The PDK used here is ASAP7 with modified .lib files: the timing, capacitance and power values were changed, while the .lef, .gds and wire RC files are unchanged. All results below are for the modified .lib, and differ from what the original PDK gives.

## src/rtl/npu_pkg.sv

```systemverilog
// rtl/npu_pkg.sv - shared types and lane constants for the PE matrix feeders
package npu_pkg;

  localparam int NPU_LANES = 4;
  localparam int SKEW_MAX  = NPU_LANES - 1;

  typedef enum logic [1:0] {
    LOAD,
    FULL,
    STREAM,
    DRAIN
  } feeder_state_t;

endpackage

```

## src/rtl/skew_window.sv

```systemverilog
// rtl/skew_window.sv - per-lane diagonal window: buffer row select, data and enable flags
module skew_window
  import npu_pkg::*;
#(
  parameter int DEPTH = 4,
  parameter int CW    = 4,
  parameter int IW    = 2,
  parameter int IDX   = 0
) (
  input  logic [CW-1:0] s,
  output logic [IW-1:0] row_sel,
  output logic          row_valid,
  output logic          col_en
);

  localparam logic [CW:0]   LO      = (CW+1)'(IDX);
  localparam logic [CW:0]   HI_DATA = (CW+1)'(IDX + DEPTH);
  localparam logic [CW:0]   HI_EN   = (CW+1)'(IDX + DEPTH + SKEW_MAX - 1);
  localparam logic [IW-1:0] IDX_W   = IW'(IDX);

  logic [CW:0] s_ext;

  // row_sel is only meaningful while row_valid is set, so modular subtraction is enough
  always_comb begin
    s_ext     = {1'b0, s};
    row_sel   = s[IW-1:0] - IDX_W;
    row_valid = (s_ext >= LO) && (s_ext < HI_DATA);
    col_en    = (s_ext >= LO) && (s_ext <= HI_EN);
  end

endmodule

```

## src/rtl/pe_skew_feeder.sv

```systemverilog
// rtl/pe_skew_feeder.sv - tile buffer replayed as a skewed wavefront into the PE matrix
module pe_skew_feeder
  import npu_pkg::*;
#(
  parameter int WIDTH = 16,
  parameter int DEPTH = 4,
  parameter int DRAIN = 8
) (
  input  logic                                  clk,
  input  logic                                  rst,
  input  logic                                  wr_valid,
  output logic                                  wr_ready,
  input  logic signed [NPU_LANES-1:0][WIDTH-1:0] wr_data,
  input  logic                                  start,
  output logic signed [NPU_LANES-1:0][WIDTH-1:0] out_left,
  output logic [NPU_LANES-1:0]                  col_enable,
  output logic                                  busy,
  output logic                                  done
);

  localparam int CW   = $clog2(DEPTH + DRAIN + 7);
  localparam int IW   = (DEPTH > 1) ? $clog2(DEPTH) : 1;
  localparam int ROWS = 1 << IW;

  localparam logic [CW-1:0] LAST_WR = CW'(DEPTH - 1);
  localparam logic [CW-1:0] S_END   = CW'(DEPTH + 2*SKEW_MAX - 1);
  localparam logic [CW-1:0] D_END   = CW'(DEPTH + 2*SKEW_MAX - 1 + DRAIN);

  typedef logic signed [NPU_LANES-1:0][WIDTH-1:0] vec_t;

  feeder_state_t state_q, state_d;
  logic [CW-1:0] s_q, s_d, wr_cnt_q, wr_cnt_d;
  vec_t          mem_q [ROWS];
  vec_t          mem_d [ROWS];
  vec_t          out_left_q, out_left_d;
  logic [NPU_LANES-1:0] col_enable_q, col_enable_d;
  logic          busy_q, busy_d, done_q, done_d, wr_ready_q, wr_ready_d;

  logic [IW-1:0]        row_sel [NPU_LANES];
  logic [NPU_LANES-1:0] row_valid, col_en;

  // one counter s runs through STREAM and continues through DRAIN
  always_comb begin
    state_d  = state_q;
    s_d      = s_q;
    wr_cnt_d = wr_cnt_q;
    mem_d    = mem_q;
    case (state_q)
      LOAD: begin
        if (wr_valid && wr_ready_q) begin
          mem_d[wr_cnt_q[IW-1:0]] = wr_data;
          if (wr_cnt_q == LAST_WR) begin
            wr_cnt_d = '0;
            state_d  = FULL;
          end else begin
            wr_cnt_d = wr_cnt_q + 1'b1;
          end
        end
      end
      FULL: begin
        if (start) begin
          state_d = STREAM;
          s_d     = '0;
        end
      end
      STREAM: begin
        if (s_q == S_END && DRAIN == 0) begin
          state_d = LOAD;
          s_d     = '0;
        end else begin
          if (s_q == S_END) state_d = npu_pkg::DRAIN;
          s_d = s_q + 1'b1;
        end
      end
      default: begin
        if (s_q == D_END) begin
          state_d = LOAD;
          s_d     = '0;
        end else begin
          s_d = s_q + 1'b1;
        end
      end
    endcase
  end

  for (genvar i = 0; i < NPU_LANES; i++) begin : g_win
    skew_window #(.DEPTH(DEPTH), .CW(CW), .IW(IW), .IDX(i)) u_win (
      .s         (s_d),
      .row_sel   (row_sel[i]),
      .row_valid (row_valid[i]),
      .col_en    (col_en[i])
    );
  end

  // outputs are derived from the next state so they line up with it once registered
  always_comb begin
    out_left_d   = '0;
    col_enable_d = '0;
    for (int i = 0; i < NPU_LANES; i++) begin
      if (state_d == STREAM) begin
        if (row_valid[i]) out_left_d[i] = mem_q[row_sel[i]][i];
        col_enable_d[i] = col_en[i];
      end
    end
    done_d     = (s_d == D_END) &&
                 ((state_d == npu_pkg::DRAIN) || (state_d == STREAM && DRAIN == 0));
    busy_d     = (state_d == STREAM) || (state_d == npu_pkg::DRAIN);
    wr_ready_d = (state_d == LOAD);
  end

  always_ff @(posedge clk or posedge rst) begin
    if (rst) begin
      state_q      <= LOAD;
      s_q          <= '0;
      wr_cnt_q     <= '0;
      out_left_q   <= '0;
      col_enable_q <= '0;
      busy_q       <= 1'b0;
      done_q       <= 1'b0;
      wr_ready_q   <= 1'b1;
    end else begin
      state_q      <= state_d;
      s_q          <= s_d;
      wr_cnt_q     <= wr_cnt_d;
      out_left_q   <= out_left_d;
      col_enable_q <= col_enable_d;
      busy_q       <= busy_d;
      done_q       <= done_d;
      wr_ready_q   <= wr_ready_d;
    end
  end

  always_ff @(posedge clk) begin
    mem_q <= mem_d;
  end

  assign out_left   = out_left_q;
  assign col_enable = col_enable_q;
  assign busy       = busy_q;
  assign done       = done_q;
  assign wr_ready   = wr_ready_q;

endmodule
```

## config.mk

```make
export PLATFORM = asap7
export DESIGN_NAME = pe_skew_feeder
export DESIGN_NICKNAME = d
export VERILOG_FILES = /design/src/rtl/npu_pkg.sv /design/src/rtl/skew_window.sv /design/src/rtl/pe_skew_feeder.sv
export SDC_FILE = /design/constraint.sdc
export NUM_CORES = 1
export LEC_CHECK = 0
export BUFFER_PORTS_ARGS = -buffer_cell BUFx3_ASAP7_75t_R
export CAP_MARGIN = 0
export CORE_MARGIN = 1.2
export CORE_UTILIZATION = 40
export CORNER = TC
export CTS_CLUSTER_SIZE = 25
export DETAILED_ROUTE_END_ITERATION = 10
export PLACE_DENSITY_LB_ADDON = 0.25
export SETUP_SLACK_MARGIN = 15.0
export SLEW_MARGIN = 20
export SYNTH_ARGS = -nofsm -noshare
export SYNTH_HDL_FRONTEND = slang
export SYNTH_SLANG_ARGS = --single-unit
export TC_NLDM_LIB_FILES = /design/modified/asap7sc7p5t_AO_RVT_TT_nldm_211120.lib /design/modified/asap7sc7p5t_INVBUF_RVT_TT_nldm_220122.lib /design/modified/asap7sc7p5t_OA_RVT_TT_nldm_211120.lib /design/modified/asap7sc7p5t_SIMPLE_RVT_TT_nldm_211120.lib /design/modified/asap7sc7p5t_SEQ_RVT_TT_nldm_220123.lib
```

## constraint.sdc

```tcl
# times in ps, capacitances in fF
create_clock -name clk -period 220 [get_ports clk]
set_input_delay 33 -clock clk [delete_from_list [all_inputs] [get_ports clk]]
set_output_delay 33 -clock clk [all_outputs]
set_load 0.5 [all_outputs]
```

## asap7_excerpts/config.mk

```make
# Some lines of asap7/config.mk
# The design's config.mk overrides what is set with ?=.
export DONT_USE_CELLS          = *x1p*_ASAP7* *xp*_ASAP7*
export DONT_USE_CELLS          += SDF* ICG*
export IO_PLACER_H             ?= M4
export IO_PLACER_V             ?= M5
export PLACE_DENSITY ?= 0.60
export MIN_ROUTING_LAYER       ?= M2
export MIN_CLK_ROUTING_LAYER   ?= M4
export MAX_ROUTING_LAYER       ?= M7
```

## asap7_excerpts/tech.lef

```lef
# Some lines of asap7/lef/asap7_tech_1x_201209.lef
LAYER M2
  TYPE ROUTING ;
  DIRECTION HORIZONTAL ;
  WIDTH 0.018 ;
  PITCH 0.045 0.036 ;
END M2
LAYER M3
  TYPE ROUTING ;
  DIRECTION VERTICAL ;
  PITCH 0.036 ;
  WIDTH 0.018 ;
END M3
LAYER M4
  TYPE ROUTING ;
  DIRECTION HORIZONTAL ;
  PITCH 0.048 ;
  WIDTH 0.024 ;
END M4
LAYER M5
  TYPE ROUTING ;
  DIRECTION VERTICAL ;
  PITCH 0.048 ;
  WIDTH 0.024 ;
END M5
LAYER M6
  TYPE ROUTING ;
  DIRECTION HORIZONTAL ;
  PITCH 0.064 ;
  WIDTH 0.032 ;
END M6
LAYER M7
  TYPE ROUTING ;
  DIRECTION VERTICAL ;
  PITCH 0.064 ;
  WIDTH 0.032 ;
  TYPE ROUTING ;
  DIRECTION VERTICAL ;
END M7
# Some lines of asap7/lef/asap7sc7p5t_28_R_1x_220121a.lef
SITE asap7sc7p5t
  CLASS CORE ;
  SIZE 0.054 BY 0.270 ;
END asap7sc7p5t
```

## asap7_excerpts/setRC.tcl

```tcl
# Some lines of asap7/setRC.tcl
# Resistance in kohm and capacitance in fF, per um of wire. Final timing uses extracted values instead.
set_layer_rc -layer M2 -resistance 4.62311E-02 -capacitance 1.84542E-01
set_layer_rc -layer M3 -resistance 3.63251E-02 -capacitance 1.53955E-01
set_layer_rc -layer M4 -resistance 2.03083E-02 -capacitance 1.89434E-01
set_layer_rc -layer M5 -resistance 1.93005E-02 -capacitance 1.71593E-01
set_layer_rc -layer M6 -resistance 1.18619E-02 -capacitance 1.76146E-01
set_layer_rc -layer M7 -resistance 1.25311E-02 -capacitance 1.47030E-01
set_wire_rc -signal -resistance 3.23151E-02 -capacitance 1.73323E-01
set_wire_rc -clock -resistance 5.13971E-02 -capacitance 1.44549E-01
```

## asap7_excerpts/modified/cells.lib

```liberty
/* Modified .lib (not the original ASAP7 values) */
/* Excerpt of the modified library that the flow read. Cells: for some kinds of gate, the type with
   the most instances after synthesis. It also covers part of the worst setup path after layout.
   Delay tables are given for some arcs of that path, cut to the rows and columns near its slews and
   loads. Of an arc's conditions, only those that set its delay on the path are kept. Further tables
   are examples, with their first few index points only. All files have the units and conditions of
   the first. Other cells, attributes and tables are omitted. */
/* /design/modified/asap7sc7p5t_AO_RVT_TT_nldm_211120.lib (modified) */
library (asap7sc7p5t_AO_RVT_TT_nldm_211120) {
  delay_model : table_lookup;
  capacitive_load_unit (1,ff);
  leakage_power_unit : "1pW";
  time_unit : "1ps";
  voltage_unit : "1V";
  input_threshold_pct_fall : 50;
  input_threshold_pct_rise : 50;
  nom_voltage : 0.7;
  output_threshold_pct_fall : 50;
  output_threshold_pct_rise : 50;
  slew_lower_threshold_pct_fall : 10;
  slew_lower_threshold_pct_rise : 10;
  slew_upper_threshold_pct_fall : 90;
  slew_upper_threshold_pct_rise : 90;
  lu_table_template (delay_template_7x7_x1) {
    variable_1 : input_net_transition;
    variable_2 : total_output_net_capacitance;
  }
  power_lut_template (power_template_7x7_x1) {
    variable_1 : input_transition_time;
    variable_2 : total_output_net_capacitance;
  }
  cell (AO211x2_ASAP7_75t_R) {
    area : 0.23328;
    pin (Y) {
      direction : output;
      function : "(A1 * A2) + (B) + (C)";
      timing () {
        related_pin : "A1";
        timing_sense : positive_unate;
        timing_type : combinational;
        cell_fall (delay_template_7x7_x1) {
          index_1 ("10, 20");
          index_2 ("2.88, 5.76, 11.52");
          values ( \
            "23.8736, 28.6711, 37.1178", \
            "25.589, 30.3858, 38.8338" \
          );
        }
      }
    }
    pin (A1) {
      direction : input;
      capacitance : 0.913699;
    }
    pin (A2) {
      direction : input;
      capacitance : 0.860914;
    }
    pin (B) {
      direction : input;
      capacitance : 0.828335;
    }
    pin (C) {
      direction : input;
      capacitance : 0.868468;
    }
  }
  cell (AO21x1_ASAP7_75t_R) {
    area : 0.08748;
    leakage_power () {
      value : 94.6397;
    }
    pin (Y) {
      direction : output;
      function : "(A1 * A2) + (B)";
      internal_power () {
        related_pin : "B";
        when : "(!A1 * !A2)";
        rise_power (power_template_7x7_x1) {
          index_1 ("5, 10, 20");
          index_2 ("0.72, 1.44");
          values ( \
            "0.0849005, 0.0883058", \
            "0.0814061, 0.0846191", \
            "0.0779822, 0.0806901" \
          );
        }
      }
    }
    pin (A1) {
      direction : input;
      capacitance : 0.561585;
    }
    pin (A2) {
      direction : input;
      capacitance : 0.57572;
    }
    pin (B) {
      direction : input;
      capacitance : 0.576444;
    }
  }
  cell (AOI21x1_ASAP7_75t_R) {
    area : 0.11664;
    pin (Y) {
      direction : output;
      function : "(!A1 * !B) + (!A2 * !B)";
      timing () {
        related_pin : "B";
        timing_sense : negative_unate;
        timing_type : combinational;
        when : "(A1 * !A2)";
        cell_rise (delay_template_7x7_x1) {
          index_1 ("10, 20, 40");
          index_2 ("0.36, 0.72");
          values ( \
            "8.65595, 9.87344", \
            "10.9848, 12.4997", \
            "14.1436, 16.1028" \
          );
        }
      }
    }
    pin (A1) {
      direction : input;
      capacitance : 1.12365;
    }
    pin (A2) {
      direction : input;
      capacitance : 0.972922;
    }
    pin (B) {
      direction : input;
      capacitance : 1.14571;
    }
  }
}
/* /design/modified/asap7sc7p5t_INVBUF_RVT_TT_nldm_220122.lib (modified) */
library (asap7sc7p5t_INVBUF_RVT_TT_nldm_211120) {
  lu_table_template (delay_template_7x7_x1) {
    variable_1 : input_net_transition;
    variable_2 : total_output_net_capacitance;
  }
  cell (BUFx2_ASAP7_75t_R) {
    area : 0.0729;
    leakage_power () {
      value : 190.996;
    }
    pin (Y) {
      direction : output;
      function : "A";
    }
    pin (A) {
      direction : input;
      capacitance : 0.496879;
    }
  }
  cell (BUFx3_ASAP7_75t_R) {
    area : 0.08748;
    pin (Y) {
      direction : output;
      function : "A";
      timing () {
        related_pin : "A";
        timing_sense : positive_unate;
        timing_type : combinational;
        cell_fall (delay_template_7x7_x1) {
          index_1 ("10, 20, 40, 80");
          index_2 ("2.88, 5.76, 11.52");
          values ( \
            "19.1268, 22.6209, 28.8265", \
            "22.5399, 26.0147, 32.0628", \
            "28.4186, 32.0086, 38.2372", \
            "36.5561, 40.3556, 46.7972" \
          );
        }
      }
    }
    pin (A) {
      direction : input;
      capacitance : 0.585519;
    }
  }
  cell (INVx1_ASAP7_75t_R) {
    area : 0.04374;
    leakage_power () {
      value : 57.2979;
    }
    pin (Y) {
      direction : output;
      function : "!A";
      timing () {
        related_pin : "A";
        timing_sense : negative_unate;
        timing_type : combinational;
        cell_rise (delay_template_7x7_x1) {
          index_1 ("5, 10");
          index_2 ("0.72, 1.44");
          values ( \
            "5.59479, 7.97141", \
            "7.04648, 9.40888" \
          );
        }
      }
    }
    pin (A) {
      direction : input;
      capacitance : 0.632327;
    }
  }
}
/* /design/modified/asap7sc7p5t_OA_RVT_TT_nldm_211120.lib (modified) */
library (asap7sc7p5t_OA_RVT_TT_nldm_211120) {
  lu_table_template (delay_template_7x7_x1) {
    variable_1 : input_net_transition;
    variable_2 : total_output_net_capacitance;
  }
  cell (OA21x2_ASAP7_75t_R) {
    area : 0.10206;
    leakage_power () {
      value : 131.588;
    }
    pin (Y) {
      direction : output;
      function : "(A1 * B) + (A2 * B)";
      timing () {
        related_pin : "A2";
        timing_sense : positive_unate;
        timing_type : combinational;
        cell_fall (delay_template_7x7_x1) {
          index_1 ("5, 10, 20");
          index_2 ("1.44, 2.88");
          values ( \
            "23.0371, 26.3868", \
            "24.3594, 27.72", \
            "27.4155, 30.7748" \
          );
        }
      }
    }
    pin (A1) {
      direction : input;
      capacitance : 0.382732;
    }
    pin (A2) {
      direction : input;
      capacitance : 0.403575;
    }
    pin (B) {
      direction : input;
      capacitance : 0.395131;
    }
  }
}
/* /design/modified/asap7sc7p5t_SIMPLE_RVT_TT_nldm_211120.lib (modified) */
library (asap7sc7p5t_SIMPLE_RVT_TT_nldm_211120) {
  lu_table_template (delay_template_7x7_x1) {
    variable_1 : input_net_transition;
    variable_2 : total_output_net_capacitance;
  }
  power_lut_template (power_template_7x7_x1) {
    variable_1 : input_transition_time;
    variable_2 : total_output_net_capacitance;
  }
  cell (AND2x2_ASAP7_75t_R) {
    area : 0.08748;
    leakage_power () {
      value : 128.816;
    }
    pin (Y) {
      direction : output;
      function : "(A * B)";
      timing () {
        related_pin : "A";
        timing_sense : positive_unate;
        timing_type : combinational;
        cell_rise (delay_template_7x7_x1) {
          index_1 ("5, 10, 20");
          index_2 ("1.44, 2.88");
          values ( \
            "15.3048, 18.127", \
            "16.2589, 19.0726", \
            "18.0771, 20.886" \
          );
        }
      }
    }
    pin (A) {
      direction : input;
      capacitance : 0.396327;
    }
    pin (B) {
      direction : input;
      capacitance : 0.431584;
    }
  }
  cell (NAND2x1_ASAP7_75t_R) {
    area : 0.08748;
    leakage_power () {
      value : 100.359;
    }
    pin (Y) {
      direction : output;
      function : "(!A) + (!B)";
      timing () {
        related_pin : "A";
        timing_sense : negative_unate;
        timing_type : combinational;
        cell_rise (delay_template_7x7_x1) {
          index_1 ("5, 10, 20");
          index_2 ("0.72, 1.44");
          values ( \
            "11.311, 14.542", \
            "13.1808, 16.5179", \
            "17.1683, 20.4424" \
          );
        }
      }
    }
    pin (A) {
      direction : input;
      capacitance : 0.693128;
    }
    pin (B) {
      direction : input;
      capacitance : 0.693232;
    }
  }
  cell (NOR2x1_ASAP7_75t_R) {
    area : 0.08748;
    leakage_power () {
      value : 110.785;
    }
    pin (Y) {
      direction : output;
      function : "(!A * !B)";
      timing () {
        related_pin : "A";
        timing_sense : negative_unate;
        timing_type : combinational;
        cell_rise (delay_template_7x7_x1) {
          index_1 ("5, 10");
          index_2 ("0.72, 1.44, 2.88");
          values ( \
            "8.9263, 11.6247, 16.9406", \
            "10.3724, 13.0921, 18.4357" \
          );
        }
      }
      internal_power () {
        related_pin : "B";
        rise_power (power_template_7x7_x1) {
          index_1 ("5, 10, 20");
          index_2 ("0.72, 1.44");
          values ( \
            "0.241766, 0.246504", \
            "0.234101, 0.241392", \
            "0.228838, 0.232723" \
          );
        }
      }
    }
    pin (A) {
      direction : input;
      capacitance : 0.720979;
    }
    pin (B) {
      direction : input;
      capacitance : 0.73237;
    }
  }
  cell (OR3x1_ASAP7_75t_R) {
    area : 0.08748;
    leakage_power () {
      value : 102.738;
    }
    pin (Y) {
      direction : output;
      function : "(A) + (B) + (C)";
      timing () {
        related_pin : "C";
        timing_sense : positive_unate;
        timing_type : combinational;
        cell_fall (delay_template_7x7_x1) {
          index_1 ("10, 20, 40");
          index_2 ("5.76, 11.52");
          values ( \
            "30.7966, 42.8518", \
            "32.1148, 44.1699", \
            "34.4681, 46.5481" \
          );
        }
      }
    }
    pin (A) {
      direction : input;
      capacitance : 0.561934;
    }
    pin (B) {
      direction : input;
      capacitance : 0.525409;
    }
    pin (C) {
      direction : input;
      capacitance : 0.525681;
    }
  }
  cell (OR4x1_ASAP7_75t_R) {
    area : 0.10206;
    pin (Y) {
      direction : output;
      function : "(A) + (B) + (C) + (D)";
      timing () {
        related_pin : "B";
        timing_sense : positive_unate;
        timing_type : combinational;
        cell_fall (delay_template_7x7_x1) {
          index_1 ("10, 20");
          index_2 ("0.72, 1.44, 2.88");
          values ( \
            "22.2738, 24.8434, 28.9983", \
            "23.6479, 26.2106, 30.3651" \
          );
        }
      }
    }
    pin (A) {
      direction : input;
      capacitance : 0.566366;
    }
    pin (B) {
      direction : input;
      capacitance : 0.524262;
    }
    pin (C) {
      direction : input;
      capacitance : 0.520388;
    }
    pin (D) {
      direction : input;
      capacitance : 0.53887;
    }
  }
  cell (TIEHIx1_ASAP7_75t_R) {
    area : 0.04374;
    leakage_power () {
      value : 0.745308;
    }
    pin (H) {
      direction : output;
      function : "1";
    }
  }
  cell (XNOR2x2_ASAP7_75t_R) {
    area : 0.16038;
    leakage_power () {
      value : 281.479;
    }
    pin (Y) {
      direction : output;
      function : "(A * B) + (!A * !B)";
      timing () {
        related_pin : "A";
        timing_sense : positive_unate;
        timing_type : combinational;
        when : "B";
        cell_rise (delay_template_7x7_x1) {
          index_1 ("5, 10, 20");
          index_2 ("1.44, 2.88, 5.76");
          values ( \
            "17.8753, 20.892, 26.0726", \
            "18.8178, 21.8341, 27.0158", \
            "20.6529, 23.6592, 28.8216" \
          );
        }
      }
    }
    pin (A) {
      direction : input;
      capacitance : 0.680859;
    }
    pin (B) {
      direction : input;
      capacitance : 0.658244;
    }
  }
}
/* /design/modified/asap7sc7p5t_SEQ_RVT_TT_nldm_220123.lib (modified) */
library (asap7sc7p5t_SEQ_RVT_TT_nldm_220123) {
  lu_table_template (delay_template_7x7) {
    variable_1 : input_net_transition;
    variable_2 : total_output_net_capacitance;
  }
  power_lut_template (passive_power_template_7x1) {
    variable_1 : input_transition_time;
  }
  cell (DFFASRHQNx1_ASAP7_75t_R) {
    area : 0.37908;
    pin (QN) {
      direction : output;
      function : "IQN";
      timing () {
        related_pin : "CLK";
        timing_sense : non_unate;
        timing_type : rising_edge;
        cell_fall (delay_template_7x7) {
          index_1 ("10, 20");
          index_2 ("1.44, 2.88, 5.76, 11.52");
          values ( \
            "49.6821, 57.2247, 68.3708, 86.315", \
            "52.47, 60.0141, 71.1623, 89.108" \
          );
        }
      }
    }
    pin (CLK) {
      direction : input;
      capacitance : 0.342545;
    }
    pin (D) {
      direction : input;
      capacitance : 0.415642;
    }
    pin (RESETN) {
      direction : input;
      capacitance : 0.547445;
    }
    pin (SETN) {
      direction : input;
      capacitance : 0.798793;
    }
    ff (IQN,IQNN) {
      clear : "!SETN";
      clocked_on : "CLK";
      next_state : "!D";
      preset : "!RESETN";
    }
  }
  cell (DFFHQNx1_ASAP7_75t_R) {
    area : 0.2916;
    leakage_power () {
      value : 172.303;
    }
    pin (QN) {
      direction : output;
      function : "IQN";
    }
    pin (CLK) {
      direction : input;
      capacitance : 0.351305;
      internal_power () {
        when : "(!D * !QN)";
        fall_power (passive_power_template_7x1) {
          index_1 ("5, 10");
          values ( \
            "0.395948, 0.393579" \
          );
        }
      }
    }
    pin (D) {
      direction : input;
      capacitance : 0.413528;
    }
    ff (IQN,IQNN) {
      clocked_on : "CLK";
      next_state : "!D";
    }
  }
}
```

(results with the modified .lib)
Cells and area after synthesis, for the excerpt's cell types:

Instances and area
* NOR2x1: number 260, area of all instances 22.745 µm²
* AO21x1: number 259, area of all instances 22.657 µm²
* DFFHQNx1: number 256, area of all instances 74.650 µm²
* AND2x2: number 198, area of all instances 17.321 µm²
* BUFx2: number 102, area of all instances 7.436 µm²
* DFFASRHQNx1: number 82, area of all instances 31.085 µm²
* INVx1: number 80, area of all instances 3.499 µm²
* OR3x1: number 72, area of all instances 6.299 µm²
* AOI21x1: number 65, area of all instances 7.582 µm²
* BUFx3: number 10, area of all instances 0.875 µm²
* OA21x2: number 8, area of all instances 0.816 µm²
* NAND2x1: number 6, area of all instances 0.525 µm²
* OR4x1: number 4, area of all instances 0.408 µm²
* XNOR2x2: number 3, area of all instances 0.481 µm²
* AO211x2: number 1, area of all instances 0.233 µm²
* TIEHIx1: number 1, area of all instances 0.044 µm²
* types not in the excerpt (20): number 108, area of all instances 15.017 µm²
* total: number 1515, area of all instances 211.672 µm²

Slew, load and delay along the final worst setup path:

Loads are pin plus wire capacitance. Wire resistance can move a delay away from a plain table lookup.

* path kind: register to register
* clock arrival at the launching flip-flop: 78.9 ps

Arcs
* DFFASRHQNx1: arc CLK -> QN, edges rise -> fall, wire delay to the input 0.0 ps, input slew 12.9 ps, fanout 7, output load 5.05 fF, cell delay 66.2 ps
* BUFx3: arc A -> Y, edges fall -> fall, wire delay to the input 0.2 ps, input slew 45.2 ps, fanout 5, output load 3.56 fF, cell delay 30.1 ps
* OR4x1: arc B -> Y, edges fall -> fall, wire delay to the input 0.5 ps, input slew 13.5 ps, fanout 1, output load 0.47 fF, cell delay 21.8 ps
* OA21x2: arc A2 -> Y, edges fall -> fall, wire delay to the input 0.0 ps, input slew 7.6 ps, fanout 2, output load 1.56 fF, cell delay 24.0 ps
* AO211x2: arc A1 -> Y, edges fall -> fall, wire delay to the input 0.1 ps, input slew 11.4 ps, fanout 6, output load 4.02 fF, cell delay 25.9 ps
* OR3x1: arc C -> Y, edges fall -> fall, wire delay to the input 0.4 ps, input slew 17.0 ps, fanout 4, output load 6.55 fF, cell delay 32.2 ps
* BUFx3: arc A -> Y, edges fall -> fall, wire delay to the input 2.3 ps, input slew 34.8 ps, fanout 4, output load 6.25 fF, cell delay 30.6 ps
* AOI21x1: arc B -> Y, edges fall -> rise, wire delay to the input 1.2 ps, input slew 18.8 ps, fanout 1, output load 0.46 fF, cell delay 11.1 ps

* data arrival time: 325.7 ps
* data required time: 284.0 ps
* path slack: -41.7 ps

(results with the modified .lib)
==> key figures <==
Global route
  • Vias in the first global route: ~14000
  • Global Route Usage Sum: under 10%
  • Largest net degree at the start of global routing: 45
  • Congestion Overflow GR: 0
  • First-pass GRT wire length: ~7900 um

Critical path
  • Crit-path max cell delay: 66 ps
  • Crit-path slowest cell: DFFASRHQNx1
  • Critical-path maximum fanout: 7
  • Crit-path cells: BUFx3 -> OR4x1 -> OA21x2 -> AO211x2 -> OR3x1 -> BUFx3 -> AOI21x1
  • Worst Path Buf+Inv: 2
  • Critical Path End Type: register
  • CP top delay family: flip-flops
  • Setup crit start kind: register
  • Setup Crit Path Kind: reg2reg
  • Arrival @ worst endpoint: around 330 ps
  • Most used cell, CP: BUFx3
  • Critical Path RT: 284 ps

Clock tree
  • H-tree depth: 1
  • Cts bufs inserted: 20
  • Clock slew at reported path FFs: 18 ps
  • CTS Root Cell: BUFx8
  • Worst skew pair latency: 81 ps
  • Clock buffer depth: 3
  • CTS Sinks: 338
  • TritonCTS clock tree: done

Timing
  • Setup WS post-layout: -41.7 ps
  • Period utilization: 119%
  • Clock skew: 7.41 ps
  • Worst Tran Pin Value: roughly 140 ps
  • RSZ-0062 raised after global routing: true
  • Final setup viols: 330
  • Peak Freq: ~3.8 GHz
  • Final Critical Period: 262 ps
  • Slew Viols, Final: 0
  • Slew headroom: 55.7%
  • Hold slack final: 3.06 ps
  • Final Hold Viols: 0

Routing
  • DR pass1 iterations: 5
  • Drt first-iter violations: approximately 360
  • Routed WL: ~5300 um
  • Vias per Instance: 7.08
  • DRC: 0
  • Post-DRT Antenna Nets: 0
  • Vias: 15300
  • WL/cell: 2.43 um

Power
  • Pwr Total: around 10 mW
  • Clock share of power: 12.2%
  • Max IR drop VDD: 0.00920 V
  • Switching pwr: 3.53 mW
  • Combinational Power Share: 57.9%
  • Reg power frac: 29.8%
  • P_int: 6.23 mW
  • PD cells: 33100 mW/mm^2
  • Switching Share: 36.2%
  • Leakage Power: roughly 320 nW

Run status
  • Failing checks: setup timing
  • Run status: finished with violations

Die
  • Core Region: roughly 520 um^2
  • DIE AREA: 645 um^2
  • Core Rows: between 80 and 90
  • Die Ht: 25.4 um
  • Effective utilization at floorplan: 40.7%
  • Die outline width: 25.4 um
  • # IOs: 139

Worst hold path
  • Min-Delay Path Class: in2reg

Synth
  • Asr flop ratio synth: 24.3%
  • Share of the synthesized area in the top cell type: 35.3%
  • Syn Inst Count: 1515
  • Syn Area/Cell: 0.140 um^2
  • Register area share after synthesis: around 50%
  • Synth Flop Type: DFFHQNx1
  • Commonest cells in the netlist: NOR2x1 (260), AO21x1 (259), DFFHQNx1 (256)
  • Top cells by area, synth: DFFHQNx1 (35%), DFFASRHQNx1 (15%), NOR2x1 (11%)
  • Post-synth cell types: 36
  • FF+latch count, synth: 338
  • Dominant cell type by area after synthesis: DFFHQNx1
  • Top-count cell post-synth: NOR2x1
  • Yosys warning count: 1
  • Cell Area, Synth: 212 um^2

Finish
  • Area Overhead vs Synth: 39.3%
  • Total Nets Final: 2046
  • Layout Utilization: 56.6%
  • Share of cells above drive strength 1: 50.2%
  • Antenna diodes: 0

Place
  • Detailed-placement wirelength estimate: between 3000 and 4000 um
  • Port bufs: 138
  • RD Place Congestion: 0.559

Run
  • Max-cap viol count: 0
==> power by group through the flow <==
stage          clock [mW]  combinational (mW)  sequential [mW]
2_1_floorplan           0                3.67             2.70
3_3_place_gp            0                4.34             2.76
3_5_place_dp            0                4.37             2.77
4_1_cts              1.20                5.41             2.87
5_1_grt              1.25                5.92             2.96
6_report             1.20                5.66             2.91
==> registers in the layout, indices dropped and copies added (netlist names), 4 cells and up <==
register,flops
col_enable,4
mem_q,256
out_left,64
s_q,5
wr_cnt_q,5
==> logic make-up after synthesis <==
kind of cell | synth area share (%)
XOR/XNOR | 0.544
flip-flops | 50.0
AO/OA/AOI/OAI | 20.1
buffers and inverters | 6.19
AND/OR/NAND/NOR | 23.2
other | 0.0207
==> cells in the final DEF (no fill, tap or decap), types with 5 or more instances in the layout <==
cell type,count
AND2x2,171
AND2x4,27
AND3x1,5
AO21x1,258
AO221x1,65
AOI21x1,65
BUFx12f,90
BUFx16f,18
BUFx2,139
BUFx3,178
BUFx4f,28
BUFx6f,55
DFFASRHQNx1,82
DFFHQNx1,256
INVx1,79
INVx2,6
NOR2x1,9
NOR2x2,252
OA21x2,8
OR3x1,71
TIEHIx1,82
==> metal layers <==
metal  vias to the layer above  wire (um)  GRT usage [%]
M5                           0        135           1.52
M4                         118        402           1.58
M1                        5847          -              -
M3                         775       2660           20.5
M2                        8556       2060           22.8
M6                           0          0              0
M7                           -          0              0
==> worst paths after layout <==
| check | end | from | depth (start not counted) | slack [ps] |
|---|---|---|---|---|
| max reg2reg | out_left[54] | busy | 7 | -42 |
| min | mem_q[136] | wr_data[8] | 4 | 3 |
| max | out_left[54] | busy | 7 | -42 |
| max in group asynchronous | state_q[0] | rst | 5 | 116 |
| min reg2reg | mem_q[5] | mem_q[5] | 2 | 56 |
| min in group asynchronous | out_left[30] | rst | 4 | 12 |
==> repair_timing <==
| action | 4_1_cts | 5_1_grt |
|---|---|---|
| endpoints found under the hold margin | 282 | 4 |
| gates cloned | 48 | 10 |
| setup buffers | 22 | 7 |
| pin swaps | 12 | 21 |
| gates resized for setup | 424 | 101 |
| endpoints found under the setup margin | 332 | 335 |
| hold buffers | 130 | 3 |
==> through the flow <==
stage	TNS (ps)	std cells	area, um^2	worst slack [ps]
floorplan	-1180	1596	218	-30.4
global placement	-5579	1905	239	-31.6
detailed placement	-6248	1905	239	-35.6
CTS	-6433	2141	288	-36.4
global route	-10548	2160	295	-46.4
finish	-8326	2160	295	-41.7
==> cell type report <==
| class | instances | area [um^2] |
|---|---|---|
| clock buffers | 33 | 7.63 |
| clock inverters | 3 | 0.160 |
| fillers | 2477 | 226 |
| inverters | 83 | 3.76 |
| multi-input cells | 974 | 110 |
| flip-flops and latches | 338 | 106 |
| well taps | 168 | 4.90 |
| tie cells | 82 | 3.59 |
| repair buffers | 478 | 59.3 |
| repair inverters | 1 | 0.0583 |
==> worst register-to-register path, delay by kind of cell, from the launching register on <==
family                 cells  stage delay, ps
flip-flops                 1              66
AND/OR/NAND/NOR            2              55
AO/OA/AOI/OAI              3              62
buffers and inverters      2              63
Power figures use the tool's default switching activity.
